[config.mk]
export PLATFORM = asap7
export DESIGN_NAME = processor_loader_flat
export DESIGN_NICKNAME = d
export VERILOG_FILES = /design/src/rtl/processor_pkg.sv /design/src/rtl/processor_loader_if.sv /design/src/rtl/processor_loader_sequencer.sv /design/src/rtl/processor_loader.sv /design/src/flat_wrapper.sv
export SDC_FILE = /design/constraint.sdc
export NUM_CORES = 1
export LEC_CHECK = 0
export ABC_AREA = 1
export BUFFER_PORTS_ARGS = -buffer_cell BUFx2_ASAP7_75t_R
export CAP_MARGIN = 20
export CORE_UTILIZATION = 50
export CORNER = BC
export DETAILED_ROUTE_END_ITERATION = 10
export GPL_ROUTABILITY_DRIVEN = 1
export PLACE_DENSITY = 0.81
export SETUP_SLACK_MARGIN = 30.0
export SYNTH_ARGS = -nofsm -noshare
export SYNTH_HDL_FRONTEND = slang
export SYNTH_SLANG_ARGS = --single-unit
[constraint.sdc]
# times in ps, capacitances in fF
create_clock -name clk -period 216 [get_ports clk]
set_input_delay 21.6 -clock clk [delete_from_list [all_inputs] [get_ports clk]]
set_output_delay 21.6 -clock clk [all_outputs]
set_load 1 [all_outputs]
[src/rtl/processor_pkg.sv]
// rtl/processor_pkg.sv - field codes, field sizes, fault codes and FSM states for processor_loader
package processor_pkg;

    localparam logic [2:0] CM_A      = 3'b000;
    localparam logic [2:0] CM_B      = 3'b001;
    localparam logic [2:0] CM_C      = 3'b010;
    localparam logic [2:0] CM_PAIR   = 3'b011;
    localparam logic [2:0] CM_MEM    = 3'b100;
    localparam logic [2:0] CM_COMMIT = 3'b101;
    localparam logic [2:0] CM_NOP    = 3'b111;

    localparam logic [2:0] LEN_A    = 3'd1;
    localparam logic [2:0] LEN_B    = 3'd1;
    localparam logic [2:0] LEN_C    = 3'd1;
    localparam logic [2:0] LEN_PAIR = 3'd2;
    localparam logic [2:0] LEN_MEM  = 3'd4;

    localparam logic [2:0] FAULT_TIMEOUT = 3'b111;

    typedef enum logic [2:0] {
        ST_IDLE,
        ST_FETCH,
        ST_HOLD,
        ST_COMMIT,
        ST_WAIT_ASSIGN,
        ST_SELECT,
        ST_RUN,
        ST_FAULT
    } state_e;

    function automatic logic [2:0] field_len(input logic [2:0] code);
        logic [2:0] len;
        case (code)
            CM_A:    len = LEN_A;
            CM_B:    len = LEN_B;
            CM_C:    len = LEN_C;
            CM_PAIR: len = LEN_PAIR;
            CM_MEM:  len = LEN_MEM;
            default: len = 3'd1;
        endcase
        return len;
    endfunction

endpackage

[src/rtl/processor_loader_if.sv]
// rtl/processor_loader_if.sv - host byte stream into the loader (valid/ready)
interface processor_loader_if;

    logic       s_valid;
    logic       s_ready;
    logic [7:0] s_data;

    modport master (output s_valid, output s_data, input s_ready);
    modport slave  (input s_valid, input s_data, output s_ready);

endinterface

[src/rtl/processor_loader_sequencer.sv]
// rtl/processor_loader_sequencer.sv - load_sequencer: field/byte/hold counters for the image schedule
module load_sequencer
    import processor_pkg::*;
#(
    parameter int HOLD_CYCLES = 2
) (
    input  logic       clk,
    input  logic       reset_b,
    input  logic       clear,
    input  logic       hold_en,
    input  logic       step_en,
    output logic [2:0] field,
    output logic       hold_last,
    output logic       image_done
);

    logic [3:0] hold_cnt_q, hold_cnt_d;
    logic [1:0] byte_cnt_q, byte_cnt_d;
    logic [2:0] field_q, field_d;
    logic       field_done;

    always_ff @(posedge clk or negedge reset_b) begin
        if (!reset_b) begin
            hold_cnt_q <= '0;
            byte_cnt_q <= '0;
            field_q    <= CM_A;
        end else begin
            hold_cnt_q <= hold_cnt_d;
            byte_cnt_q <= byte_cnt_d;
            field_q    <= field_d;
        end
    end

    always_comb begin
        hold_last  = hold_en && (hold_cnt_q == 4'(HOLD_CYCLES - 1));
        field_done = ({1'b0, byte_cnt_q} == (field_len(field_q) - 3'd1));
        image_done = field_done && (field_q == CM_MEM);

        hold_cnt_d = hold_cnt_q + 4'd1;
        if (!hold_en || hold_last) begin
            hold_cnt_d = '0;
        end

        byte_cnt_d = byte_cnt_q;
        field_d    = field_q;
        if (clear) begin
            byte_cnt_d = '0;
            field_d    = CM_A;
        end else if (step_en && hold_last) begin
            // After the memory field the counter rests on CM_COMMIT until cleared.
            if (field_done) begin
                byte_cnt_d = '0;
                field_d    = field_q + 3'd1;
            end else begin
                byte_cnt_d = byte_cnt_q + 2'd1;
            end
        end
    end

    assign field = field_q;

endmodule

[src/rtl/processor_loader.sv]
// rtl/processor_loader.sv - streams a 9-byte image onto the processor load port, then starts and supervises it
module processor_loader
    import processor_pkg::*;
#(
    parameter int HOLD_CYCLES    = 2,
    parameter int ASSIGN_TIMEOUT = 64
) (
    input  logic               clk,
    input  logic               reset_b,
    input  logic               start,
    input  logic [2:0]         out_sel,
    processor_loader_if.slave  s_if,
    output logic [2:0]         control_mem,
    output logic [7:0]         proc_data,
    output logic [2:0]         proc_control_out,
    output logic               proc_enable,
    input  logic               memory_assign,
    input  logic [2:0]         error,
    output logic               busy,
    output logic               running,
    output logic               fault,
    output logic [2:0]         fault_code
);

    state_e     state_q, state_d;
    logic [2:0] sel_q, sel_d;
    logic [7:0] timer_q, timer_d;

    logic [2:0] control_mem_q, control_mem_d;
    logic [7:0] proc_data_q, proc_data_d;
    logic [2:0] pcout_q, pcout_d;
    logic       proc_enable_q, proc_enable_d;
    logic       s_ready_q, s_ready_d;
    logic       busy_q, busy_d;
    logic       running_q, running_d;
    logic       fault_q, fault_d;
    logic [2:0] fault_code_q, fault_code_d;

    logic [2:0] field;
    logic       hold_last;
    logic       image_done;
    logic       xfer;
    logic       seq_clear;
    logic       seq_hold_en;
    logic       seq_step_en;

    assign xfer        = (state_q == ST_FETCH) && s_ready_q && s_if.s_valid;
    assign seq_clear   = (state_q == ST_IDLE);
    assign seq_hold_en = (state_q == ST_HOLD) || (state_q == ST_COMMIT);
    assign seq_step_en = (state_q == ST_HOLD);

    load_sequencer #(
        .HOLD_CYCLES(HOLD_CYCLES)
    ) u_seq (
        .clk        (clk),
        .reset_b    (reset_b),
        .clear      (seq_clear),
        .hold_en    (seq_hold_en),
        .step_en    (seq_step_en),
        .field      (field),
        .hold_last  (hold_last),
        .image_done (image_done)
    );

    always_ff @(posedge clk or negedge reset_b) begin
        if (!reset_b) begin
            state_q       <= ST_IDLE;
            sel_q         <= '0;
            timer_q       <= '0;
            control_mem_q <= CM_NOP;
            proc_data_q   <= '0;
            pcout_q       <= '0;
            proc_enable_q <= 1'b0;
            s_ready_q     <= 1'b0;
            busy_q        <= 1'b0;
            running_q     <= 1'b0;
            fault_q       <= 1'b0;
            fault_code_q  <= '0;
        end else begin
            state_q       <= state_d;
            sel_q         <= sel_d;
            timer_q       <= timer_d;
            control_mem_q <= control_mem_d;
            proc_data_q   <= proc_data_d;
            pcout_q       <= pcout_d;
            proc_enable_q <= proc_enable_d;
            s_ready_q     <= s_ready_d;
            busy_q        <= busy_d;
            running_q     <= running_d;
            fault_q       <= fault_d;
            fault_code_q  <= fault_code_d;
        end
    end

    always_comb begin
        state_d = state_q;
        sel_d   = sel_q;
        timer_d = (state_q == ST_WAIT_ASSIGN) ? timer_q + 8'd1 : 8'd0;
        case (state_q)
            ST_IDLE: begin
                if (start) begin
                    state_d = ST_FETCH;
                    sel_d   = out_sel;
                end
            end
            ST_FETCH: begin
                if (xfer) state_d = ST_HOLD;
            end
            ST_HOLD: begin
                if (hold_last) state_d = image_done ? ST_COMMIT : ST_FETCH;
            end
            ST_COMMIT: begin
                if (hold_last) state_d = ST_WAIT_ASSIGN;
            end
            ST_WAIT_ASSIGN: begin
                if (memory_assign) begin
                    state_d = ST_SELECT;
                end else if (timer_q == 8'(ASSIGN_TIMEOUT - 1)) begin
                    state_d = ST_FAULT;
                end
            end
            ST_SELECT: state_d = ST_RUN;
            ST_RUN: begin
                // A processor fault wins over a simultaneous restart request.
                if (error != 3'b000) begin
                    state_d = ST_FAULT;
                end else if (start) begin
                    state_d = ST_IDLE;
                end
            end
            ST_FAULT: begin
                if (start) state_d = ST_IDLE;
            end
            default: state_d = ST_IDLE;
        endcase
    end

    // Every output is registered from the next state so it lines up with the state it belongs to.
    always_comb begin
        control_mem_d = CM_NOP;
        if (state_d == ST_HOLD) begin
            control_mem_d = field;
        end else if (state_d == ST_COMMIT) begin
            control_mem_d = CM_COMMIT;
        end

        proc_data_d = proc_data_q;
        if (xfer) begin
            proc_data_d = s_if.s_data;
        end else if (state_d == ST_COMMIT) begin
            proc_data_d = 8'h00;
        end

        pcout_d       = (state_d == ST_SELECT) ? sel_q : pcout_q;
        proc_enable_d = (state_d == ST_RUN);
        running_d     = (state_d == ST_RUN);
        s_ready_d     = (state_d == ST_FETCH);
        busy_d        = (state_d == ST_FETCH) || (state_d == ST_HOLD) || (state_d == ST_COMMIT) ||
                        (state_d == ST_WAIT_ASSIGN) || (state_d == ST_SELECT);
        fault_d       = (state_d == ST_FAULT);

        fault_code_d = fault_code_q;
        if (state_q == ST_IDLE && start) begin
            fault_code_d = 3'b000;
        end else if (state_q == ST_WAIT_ASSIGN && state_d == ST_FAULT) begin
            fault_code_d = FAULT_TIMEOUT;
        end else if (state_q == ST_RUN && state_d == ST_FAULT) begin
            fault_code_d = error;
        end
    end

    assign control_mem      = control_mem_q;
    assign proc_data        = proc_data_q;
    assign proc_control_out = pcout_q;
    assign proc_enable      = proc_enable_q;
    assign s_if.s_ready     = s_ready_q;
    assign busy             = busy_q;
    assign running          = running_q;
    assign fault            = fault_q;
    assign fault_code       = fault_code_q;

endmodule

[src/flat_wrapper.sv]
// flat-port wrapper written by rule: the top's interface ports become plain ports
module processor_loader_flat import processor_pkg::*;
#(
    parameter int HOLD_CYCLES    = 2,
    parameter int ASSIGN_TIMEOUT = 64
)
  (clk, reset_b, start, out_sel, control_mem, proc_data, proc_control_out, proc_enable, memory_assign, error, busy, running, fault, fault_code, s_if_s_valid, s_if_s_data, s_if_s_ready);
  processor_loader_if s_if_i ();
  input  logic clk;
  input  logic reset_b;
  input  logic start;
  input  logic [2:0] out_sel;
  output logic [2:0] control_mem;
  output logic [7:0] proc_data;
  output logic [2:0] proc_control_out;
  output logic proc_enable;
  input  logic memory_assign;
  input  logic [2:0] error;
  output logic busy;
  output logic running;
  output logic fault;
  output logic [2:0] fault_code;
  input wire logic [$bits(s_if_i.s_valid)-1:0] s_if_s_valid;
  input wire logic [$bits(s_if_i.s_data)-1:0] s_if_s_data;
  output wire logic [$bits(s_if_i.s_ready)-1:0] s_if_s_ready;
  assign s_if_i.s_valid = s_if_s_valid;
  assign s_if_i.s_data = s_if_s_data;
  assign s_if_s_ready = s_if_i.s_ready;
  processor_loader #(.HOLD_CYCLES(HOLD_CYCLES), .ASSIGN_TIMEOUT(ASSIGN_TIMEOUT)) u_core (.clk(clk), .reset_b(reset_b), .start(start), .out_sel(out_sel), .s_if(s_if_i), .control_mem(control_mem), .proc_data(proc_data), .proc_control_out(proc_control_out), .proc_enable(proc_enable), .memory_assign(memory_assign), .error(error), .busy(busy), .running(running), .fault(fault), .fault_code(fault_code));
endmodule
==> out/qor.csv, run 1 <==
stage,metric,value,unit
status,status,"complete, no violations",
sta,finalSetupViolCount,0,
cells_and_area,multi_input_area,16.8,sq um
cells_and_area,antenna_cells,0,
yosys,yosysTopAreaCell,DFFASRHQNx1,
pwr,internal_power,0.000917,W
yosys,synthFlopType,DFFASRHQNx1,
pwr,p_sw_share,43.4,%
hold_path,min_path_type,primary input to async pin,
cells_and_area,syn_to_final_growth,31.5,%
cells_and_area,num-fill-cells,329,
sta,relSlewSlack,66.9,%
pwr,switching_power,0.000702,W
pwr,clock_power_share,10.0,%
yosys,synthCells,256,
sta,finClkSkew,4.01,ps
critical_path,timing.rr.start,u_core.state_q[2]$_DFF_PN0_,
global_routing,globalRouteOverflowTotal,0,
yosys,synth_async_sr_flop_share,100,%
global_routing,grt_max_degree,30,
critical_path,cp_max_fo,8,
pwr,p_leak,25.5,nW
yosys,synth_top_cell_area_share,45.7,%
yosys,synth_area_leaders,"DFFASRHQNx1, NAND2x1, NOR2x1",
clock_network,cts.sinks,44,
critical_path,crit_required,242,ps
floorplan,die_h,10.5,um
critical_path,slowest_delay,49,ps
clock_network,worstSkewPairLatency,40,ps
drt,drtIter0Drc,71,
sta,layout_min_cycle_time,197,ps
drt,dr_wl_m3,316,um
sta,worst_slack,18.9,ps
drt,dr.pass1.iters,2,
pwr,power_density,33700,nW/um^2
sta,rsz0062_at_grt,true,
critical_path,crit_type,register to register,
critical_path,cp_num_buf_inv,3,
pwr,power_frac_comb,59.9,%
sta,worst_pin_slew,106,ps
clock_network,cts_made_buffers,5,
yosys,ys_warn_count,1,
yosys,ys_types,31,
clock_network,clk_pin_slew,27,ps
drt,routed_wl,603,um
pwr,peakVddDrop,8.03,mV
sta,drv_slew,0,
drt,wl_m4,44,um
yosys,synth.avg_cell_area,0.143,sq um
floorplan,io-pin-count,41,
pwr,seqPwrFrac,30.1,%
critical_path,critPathCaptureType,register,
clock_network,tritoncts,done,
sta,fmax,5070,MHz
drt,wl_m2,207,um
yosys,synth_seq_area_share,45.7,%
critical_path,crit_slowest_cell,DFFASRHQNx1,
clock_network,root_buffer,BUFx2,
floorplan,die_w,10.5,um
critical_path,setup.worst_path.start,u_core.state_q[2]$_DFF_PN0_,
cells_and_area,postLayoutCoreUtil,67.7,%
sta,fin_setup_tns,0,ps
critical_path,crit_family,simple AND/OR/NAND/NOR gates,
yosys,synth_area,36.5,sq um
yosys,synth_seq_cells,44,
critical_path,arrival,223,ps
sta,min_period_over_period,91.2,%
sta,finalHoldViolCount,0,
cells_and_area,regArea,16.7,sq um
floorplan,start_util,51.4,%
drt,drc,0,
global_routing,grt_pass1_wl,1040,um
global_routing,grtUsageTotal,7.12,%
cells_and_area,fin_nets,411,
drt,wl_per_cell,1.33,um
floorplan,die_area,111,sq um
critical_path,crit_chain,"BUFx6f, NOR2x2, NAND2x1, OAI21x1, INVx1, NAND2x1, NOR3x2, AOI21x1, BUFx6f, OAI21x1",
place,port_buffers,40,
flow_run,maxCapViolCount,0,
drt,ant_nets,0,
global_routing,grt_pass1_vias,2480,
critical_path,start_kind,register,
clock_network,htree_num_levels,2,
cells_and_area,drive_gt1_share,37.8,%
place,dp_hpwl,466,um
place,dpl_worst_slack,10.0,ps
drt,viasPerCell,5.54,
floorplan,rows,31,
place,gp_congestion,0.574,
clock_network,clockBufferDepth,2,
drt,route.vias.total,2514,
floorplan,coreArea,71.0,sq um
## what timing repair did
item / 4_1_cts / 5_1_grt
setup buffers: 18 / 10
endpoints found under the hold margin: 39 / 0
pin swaps: 16 / 17
gates cloned: 0 / 0
hold buffers: 15 / 0
gates resized for setup: 14 / 2
endpoints found under the setup margin: 23 / 24
## cell families after synthesis
| kind of cell | share of synthesized area [%] |
|---|---|
| flip-flops | 45.7 |
| XOR/XNOR | 2.20 |
| buffers and inverters | 8.95 |
| other | 0.120 |
| AO/OA/AOI/OAI | 12.3 |
| AND/OR/NAND/NOR | 30.7 |
## cells in the mapped netlist (all sizes together), types with 4 or more instances
library cell  count
INV              52
AND3             12
NAND3             6
NOR2             34
BUF               7
NAND2            34
XOR2              4
OAI21            19
DFFASRHQN        44
AOI21            11
AO21              8
AND2             12
## power groups by stage
stage	sequential (W)	combinational, W	clock (W)
finish	0.000488	0.000969	0.000162
global route	0.000495	0.00102	0.000172
CTS	0.000489	0.000949	0.000163
detailed placement	0.000497	0.000829	0
global placement	0.000496	0.000822	0
floorplan	0.000494	0.000679	0
## final cells by class
cell class,instances,share of cell area (%)
Timing Repair Buffer,93,15.9
Sequential cell,44,34.7
Tie cell,44,4.01
Inverter,52,5.28
Tap cell,62,3.77
Clock buffer,7,1.40
Multi-Input combinational cell,152,34.9
## sequential cells by signal, indices dropped and copies added, names as in the netlist
| register | count |
|---|---|
| u_core.u_seq.hold_cnt_q | 4 |
| u_core.proc_enable | 1 |
| u_core.s_if.s_ready | 1 |
| u_core.fault_code | 3 |
| u_core.fault | 1 |
| u_core.sel_q | 3 |
| u_core.state_q | 3 |
| u_core.u_seq.byte_cnt_q | 2 |
| u_core.proc_data | 8 |
| u_core.proc_control_out | 3 |
| u_core.u_seq.field | 3 |
| u_core.timer_q | 8 |
| u_core.busy | 1 |
| u_core.control_mem | 3 |
## metrics by stage
step	hold slack, ps	total power [W]	cells	instance area, sq um
6_report	1.10	0.00162	454	48.0
4_1_cts	2.21	0.00160	444	47.1
5_1_grt	0.764	0.00168	454	48.0
3_5_place_dp	36.5	0.00133	404	43.2
2_1_floorplan	-4.19	0.00117	299	38.4
3_3_place_gp	36.5	0.00132	404	43.2
## metal layers
layer | GRT usage (%) | vias to the layer above | share of wire (%)
M6 | 0 | 0 | 0
M7 | 0 | - | 0
M3 | 15.3 | 128 | 52
M2 | 15.0 | 1349 | 34
M1 | - | 1000 | -
M5 | 3.12 | 0 | 5.8
M4 | 1.28 | 37 | 7.3
## final timing paths
kind,depth (start not counted),endpoint,slack (ps)
max,10,u_core.proc_data[0]$_DFFE_PN0P_,19
min,2,u_core.fault_code[0]$_DFFE_PN0P_,1
min in group clk,3,u_core.sel_q[2]$_DFFE_PN0P_,3
min reg2reg,1,u_core.fault_code[1]$_DFFE_PN0P_,38
max in group asynchronous,3,u_core.state_q[2]$_DFF_PN0_,154
max reg2reg,10,u_core.proc_data[0]$_DFFE_PN0P_,19
## cells in the final DEF, fill, tap and decap left out, types with 10 or more instances in the layout
cell,Yosys,final
AND2x2,11,10
AND3x1,11,11
AOI21x1,11,11
BUFx2,3,61
BUFx3,0,33
DFFASRHQNx1,44,44
INVx1,46,43
NAND2x1,31,31
NOR2x1,26,25
OAI21x1,19,19
TIEHIx1,1,44
Power figures use the tool's default switching activity.
==> run 2: changes to the inputs <==
- CAP_MARGIN: 20 -> 25
- REMOVE_ABC_BUFFERS: not set -> 1
==> run 2 against run 1 <==
Against the previous run: register-to-register slack barely moved; sequential cell count did not move; first-iteration DRC count fell by 69%; fmax barely moved; power fell by 1.3%; sequential power barely moved; global-route usage fell by 0.086 points; non-clock buffer count fell by 6; critical endpoint is now u_core.busy$_DFF_PN0_; largest cell class unchanged; largest power group unchanged; highest routed layer unchanged.
==> out/qor.csv, run 2 (same netlist as run 1, synthesis figures left out) <==
stage,metric,value,unit
drt,drc,0,
sta,min_period_over_period,91.3,%
pwr,peakVddDrop,8.68,mV
sta,layout_min_cycle_time,197,ps
place,port_buffers,40,
drt,dr.pass1.iters,2,
sta,fin_setup_tns,0,ps
drt,viasPerCell,5.58,
global_routing,globalRouteOverflowTotal,0,
clock_network,clk_pin_slew,29,ps
floorplan,start_util,51.4,%
sta,drv_slew,0,
place,detailed_place.area,43.2,sq um
floorplan,rows,31,
cells_and_area,syn_to_final_growth,30.1,%
cells_and_area,fin_nets,405,
clock_network,worstSkewPairLatency,40,ps
cells_and_area,antenna_cells,0,
pwr,p_leak,24.7,nW
flow_run,maxCapViolCount,0,
clock_network,clockBufferDepth,2,
global_routing,grtUsageTotal,7.03,%
critical_path,start_kind,register,
place,post-place-cells,404,
drt,ant_nets,0,
critical_path,crit_type,register to register,
drt,route.vias.total,2504,
pwr,power_density,33600,nW/um^2
cells_and_area,mostFrequentLayoutCell,BUFx2,
pwr,power,0.00160,W
critical_path,arrival,224,ps
global_routing,grt_pass1_vias,2432,
floorplan,coreArea,71.0,sq um
clock_network,cts_made_buffers,5,
floorplan,die_area,111,sq um
sta,whs,3.34,ps
place,gp_congestion,0.540,
floorplan,die_h,10.5,um
clock_network,htree_num_levels,2,
critical_path,cp_max_fo,7,
cells_and_area,final_cell_mix,"BUFx2, DFFASRHQNx1, TIEHIx1",
cells_and_area,drive_gt1_share,37.5,%
clock_network,root_buffer,BUFx2,
sta,worst_pin_slew,67.9,ps
clock_network,tritoncts,done,
drt,drtIter0Drc,22,
cells_and_area,final_cell_area,47.5,sq um
sta,rsz0062_at_grt,true,
global_routing,grt_pass1_wl,1020,um
floorplan,io-pin-count,41,
cells_and_area,final_cell_count_no_fill,449,
floorplan,die_w,10.5,um
status,status,"complete, no violations",
critical_path,critPathCaptureType,register,
sta,finalHoldViolCount,0,
sta,finalSetupViolCount,0,
clock_network,cts.sinks,44,
hold_path,min_path_type,primary input to register,
drt,wl_per_cell,1.36,um
sta,finClkSkew,3.77,ps
sta,relSlewSlack,78.8,%
critical_path,crit_required,242,ps
sta,fmax,5070,MHz
global_routing,grt_max_degree,22,
place,dp_hpwl,469,um
drt,routed_wl,610,um
[run 2: cell count changes in the layout (fill, tap and decap cells not counted), sizes merged]
| cell | delta |
|---|---|
| INV | +1 |
| BUF | -6 |
[run 2: final timing paths]
kind / startpoint / endpoint / slack (ps) / depth (start not counted)
hold reg to reg: u_core.fault_code[1]$_DFFE_PN0P_ / u_core.fault_code[1]$_DFFE_PN0P_ / 38 / 1
hold / removal: s_if_s_data[1] / u_core.proc_data[1]$_DFFE_PN0P_ / 3 / 4
setup reg to reg: u_core.state_q[2]$_DFF_PN0_ / u_core.busy$_DFF_PN0_ / 19 / 10
max in group asynchronous: reset_b / u_core.u_seq.field[0]$_DFFE_PN0P_ / 145 / 4
min in group asynchronous: reset_b / u_core.proc_enable$_DFF_PN0_ / 8 / 3
setup / recovery: u_core.state_q[2]$_DFF_PN0_ / u_core.busy$_DFF_PN0_ / 19 / 10
[run 2: worst max-delay path: stages (launching register included)]
cell	delay (ps)
DFFASRHQNx1	50
BUFx6f	21
NOR2x2	12
NAND2x2	10
NOR2x2	12
NOR3x2	15
INVx2	9
NOR2x2	10
NAND2x2	19
NOR2x2	12
AOI21x1	11
[run 2: through the flow]
step           util [%]  worst slack (ps)
6_report           66.9              18.8
5_1_grt            66.9              10.7
4_1_cts            66.2              19.1
3_5_place_dp       60.9              9.38
3_3_place_gp       60.9              12.6
2_1_floorplan         -             0.218
[run 2: area by class of cell]
| type | count | area, sq um |
|---|---|---|
| inverters | 52 | 2.52 |
| well taps | 62 | 1.81 |
| clock inverters | 1 | 0.0729 |
| flip-flops and latches | 44 | 16.7 |
| tie cells | 44 | 1.92 |
| repair buffers | 87 | 6.98 |
| clock buffers | 7 | 0.671 |
| multi-input cells | 152 | 16.8 |
| fillers | 376 | 23.5 |
[run 2: power breakdown]
group          leakage [nW]  internal (W)  switching (W)
clock                 0.538     0.0000713      0.0000988
sequential             4.74      0.000415      0.0000744
combinational          19.4      0.000406       0.000532
[run 2: repair_timing]
action / CTS / global route
hold endpoints to repair: 34 / 2
setup buffers: 15 / 3
pin swaps: 13 / 14
gates resized for setup: 11 / 3
hold buffers: 17 / 2
endpoints found under the setup margin: 23 / 26
[run 2: routing by layer]
metal | GRT usage [%] | routed length (um)
M4 | 1.79 | 47
M7 | 0 | 0
M6 | 0 | 0
M2 | 15.2 | 218
M5 | 3.00 | 30
M3 | 14.4 | 313
==> run 3: changes to the inputs <==
- clock period: 216 -> 215 ps (I/O delays scaled with it)
==> run 3 against run 2 <==
Against the previous run: hold slack lost 0.47 ps; non-clock buffer count grew 12; fmax grew 0.95%; register-to-register slack is essentially flat; sequential power is essentially flat; sequential cell count is the same; worst setup slack gained 0.85 ps; core utilization grew 1.7 points; largest cell class unchanged; clock skew grew 0.12 ps.
==> out/qor.csv, run 3 (same netlist as run 1, synthesis figures left out) <==
stage,metric,value,unit
status,status,"complete, no violations",
floorplan,die_w,10.5,um
hold_path,min_path_type,primary input to register,
sta,finClkSkew,3.89,ps
flow_run,maxCapViolCount,0,
critical_path,start_kind,register,
place,post-place-cells,404,
floorplan,die_area,111,sq um
critical_path,arrival,223,ps
place,port_buffers,40,
critical_path,crit_type,register to register,
sta,min_period_over_period,90.9,%
global_routing,globalRouteOverflowTotal,0,
clock_network,htree_num_levels,2,
clock_network,clockBufferDepth,2,
floorplan,rows,31,
clock_network,root_buffer,BUFx2,
drt,viasPerCell,5.44,
drt,dr.pass1.iters,4,
global_routing,grt_max_degree,24,
sta,worst_pin_slew,76.8,ps
sta,fmax,5120,MHz
pwr,power,0.00167,W
cells_and_area,regArea,16.7,sq um
drt,wl_per_cell,1.35,um
clock_network,clk_pin_slew,28,ps
pwr,p_leak,26.0,nW
floorplan,die_h,10.5,um
drt,route.vias.total,2507,
drt,drc,0,
global_routing,grt_pass1_vias,2494,
critical_path,critPathCaptureType,register,
pwr,power_density,34200,nW/um^2
sta,finalSetupViolCount,0,
cells_and_area,mostFrequentLayoutCell,BUFx2,
critical_path,cp_max_fo,8,
clock_network,tritoncts,done,
global_routing,grt_pass1_wl,1040,um
cells_and_area,antenna_cells,0,
cells_and_area,multi_input_area,16.8,sq um
cells_and_area,final_cell_mix,"BUFx2, DFFASRHQNx1, TIEHIx1",
sta,rsz0062_at_grt,true,
cells_and_area,syn_to_final_growth,33.3,%
clock_network,cts.sinks,44,
sta,drv_slew,0,
place,dpl_worst_slack,7.11,ps
drt,ant_nets,0,
cells_and_area,drive_gt1_share,38.8,%
place,gp_congestion,0.535,
sta,layout_min_cycle_time,195,ps
sta,whs,2.87,ps
floorplan,coreArea,71.0,sq um
floorplan,start_util,51.4,%
global_routing,grtUsageTotal,7.19,%
sta,finalHoldViolCount,0,
pwr,peakVddDrop,10.4,mV
cells_and_area,num-fill-cells,362,
drt,routed_wl,621,um
floorplan,io-pin-count,41,
place,dp_hpwl,478,um
sta,worst_slack,19.6,ps
cells_and_area,fin_nets,417,
critical_path,crit_required,242,ps
drt,drtIter0Drc,49,
sta,relSlewSlack,76.0,%
clock_network,worstSkewPairLatency,40,ps
cells_and_area,final_cell_count_no_fill,461,
clock_network,cts_made_buffers,5,
==> run 3: cell types whose count changed in the layout (fill, tap and decap cells not counted), sizes merged <==
| cell | previous run | this run |
|---|---|---|
| BUF | 94 | 106 |
==> run 3: power breakdown <==
part	switching, W	internal (W)
clock network	0.0000999	0.0000717
logic	0.000547	0.000456
registers	0.0000732	0.000417
==> run 3: final cells by class <==
cell class,count,share of cell area [%]
repair buffers,99,16.9
clock inverters,1,0.150
inverters,52,5.21
flip-flops and latches,44,34.3
tie cells,44,3.95
multi-input cells,152,34.5
well taps,62,3.71
clock buffers,7,1.38
==> run 3: worst max-delay path, stage by stage, from the launching register on <==
cell         delay (ps)
DFFASRHQNx1          49
BUFx6f               20
NOR2x2               12
NAND2x2              14
OAI21x1              11
INVx1                 9
NAND2x1              11
NOR3x2               16
AOI21x1              10
BUFx6f               17
OAI21x1              10
==> run 3: metal layers <==
metal | GRT usage (%) | wire length (um) | up-vias | share of wire, %
M1 | - | - | 1013 | -
M2 | 14.7 | 221 | 1348 | 36
M3 | 15.2 | 324 | 117 | 52
M4 | 2.08 | 42 | 29 | 6.8
M5 | 3.04 | 32 | 0 | 5.2
M6 | 0 | 0 | 0 | 0
M7 | 0 | 0 | - | 0
==> run 3: path summary, 6_finish.rpt <==
kind / from / end / slack [ps] / cells past startpoint
min reg2reg: u_core.proc_data[5]$_DFFE_PN0P_ / u_core.proc_data[5]$_DFFE_PN0P_ / 38 / 1
min: out_sel[2] / u_core.sel_q[2]$_DFFE_PN0P_ / 3 / 3
min in group asynchronous: reset_b / u_core.proc_control_out[1]$_DFFE_PN0P_ / 11 / 3
max: u_core.state_q[2]$_DFF_PN0_ / u_core.proc_data[4]$_DFFE_PN0P_ / 20 / 10
max reg2reg: u_core.state_q[2]$_DFF_PN0_ / u_core.proc_data[4]$_DFFE_PN0P_ / 20 / 10
max in group asynchronous: reset_b / u_core.fault_code[1]$_DFFE_PN0P_ / 144 / 4
==> run 3: what timing repair did <==
item | in CTS | in global routing
endpoints found under the hold margin | 37 | 2
hold buffers | 17 | 2
setup buffers | 19 | 11
pin swaps | 13 | 24
resized for setup | 13 | 5
setup endpoints to repair | 23 | 25
==> run 3: per-stage QoR <==
step                instance area, sq um  utilization, %  setup TNS [ps]
finish                              48.7            68.6               0
global route                        48.7            68.6               0
CTS                                 47.3            66.7               0
detailed placement                  43.2            60.9               0
global placement                    43.2            60.9               0
floorplan                           37.6               -           -6.26
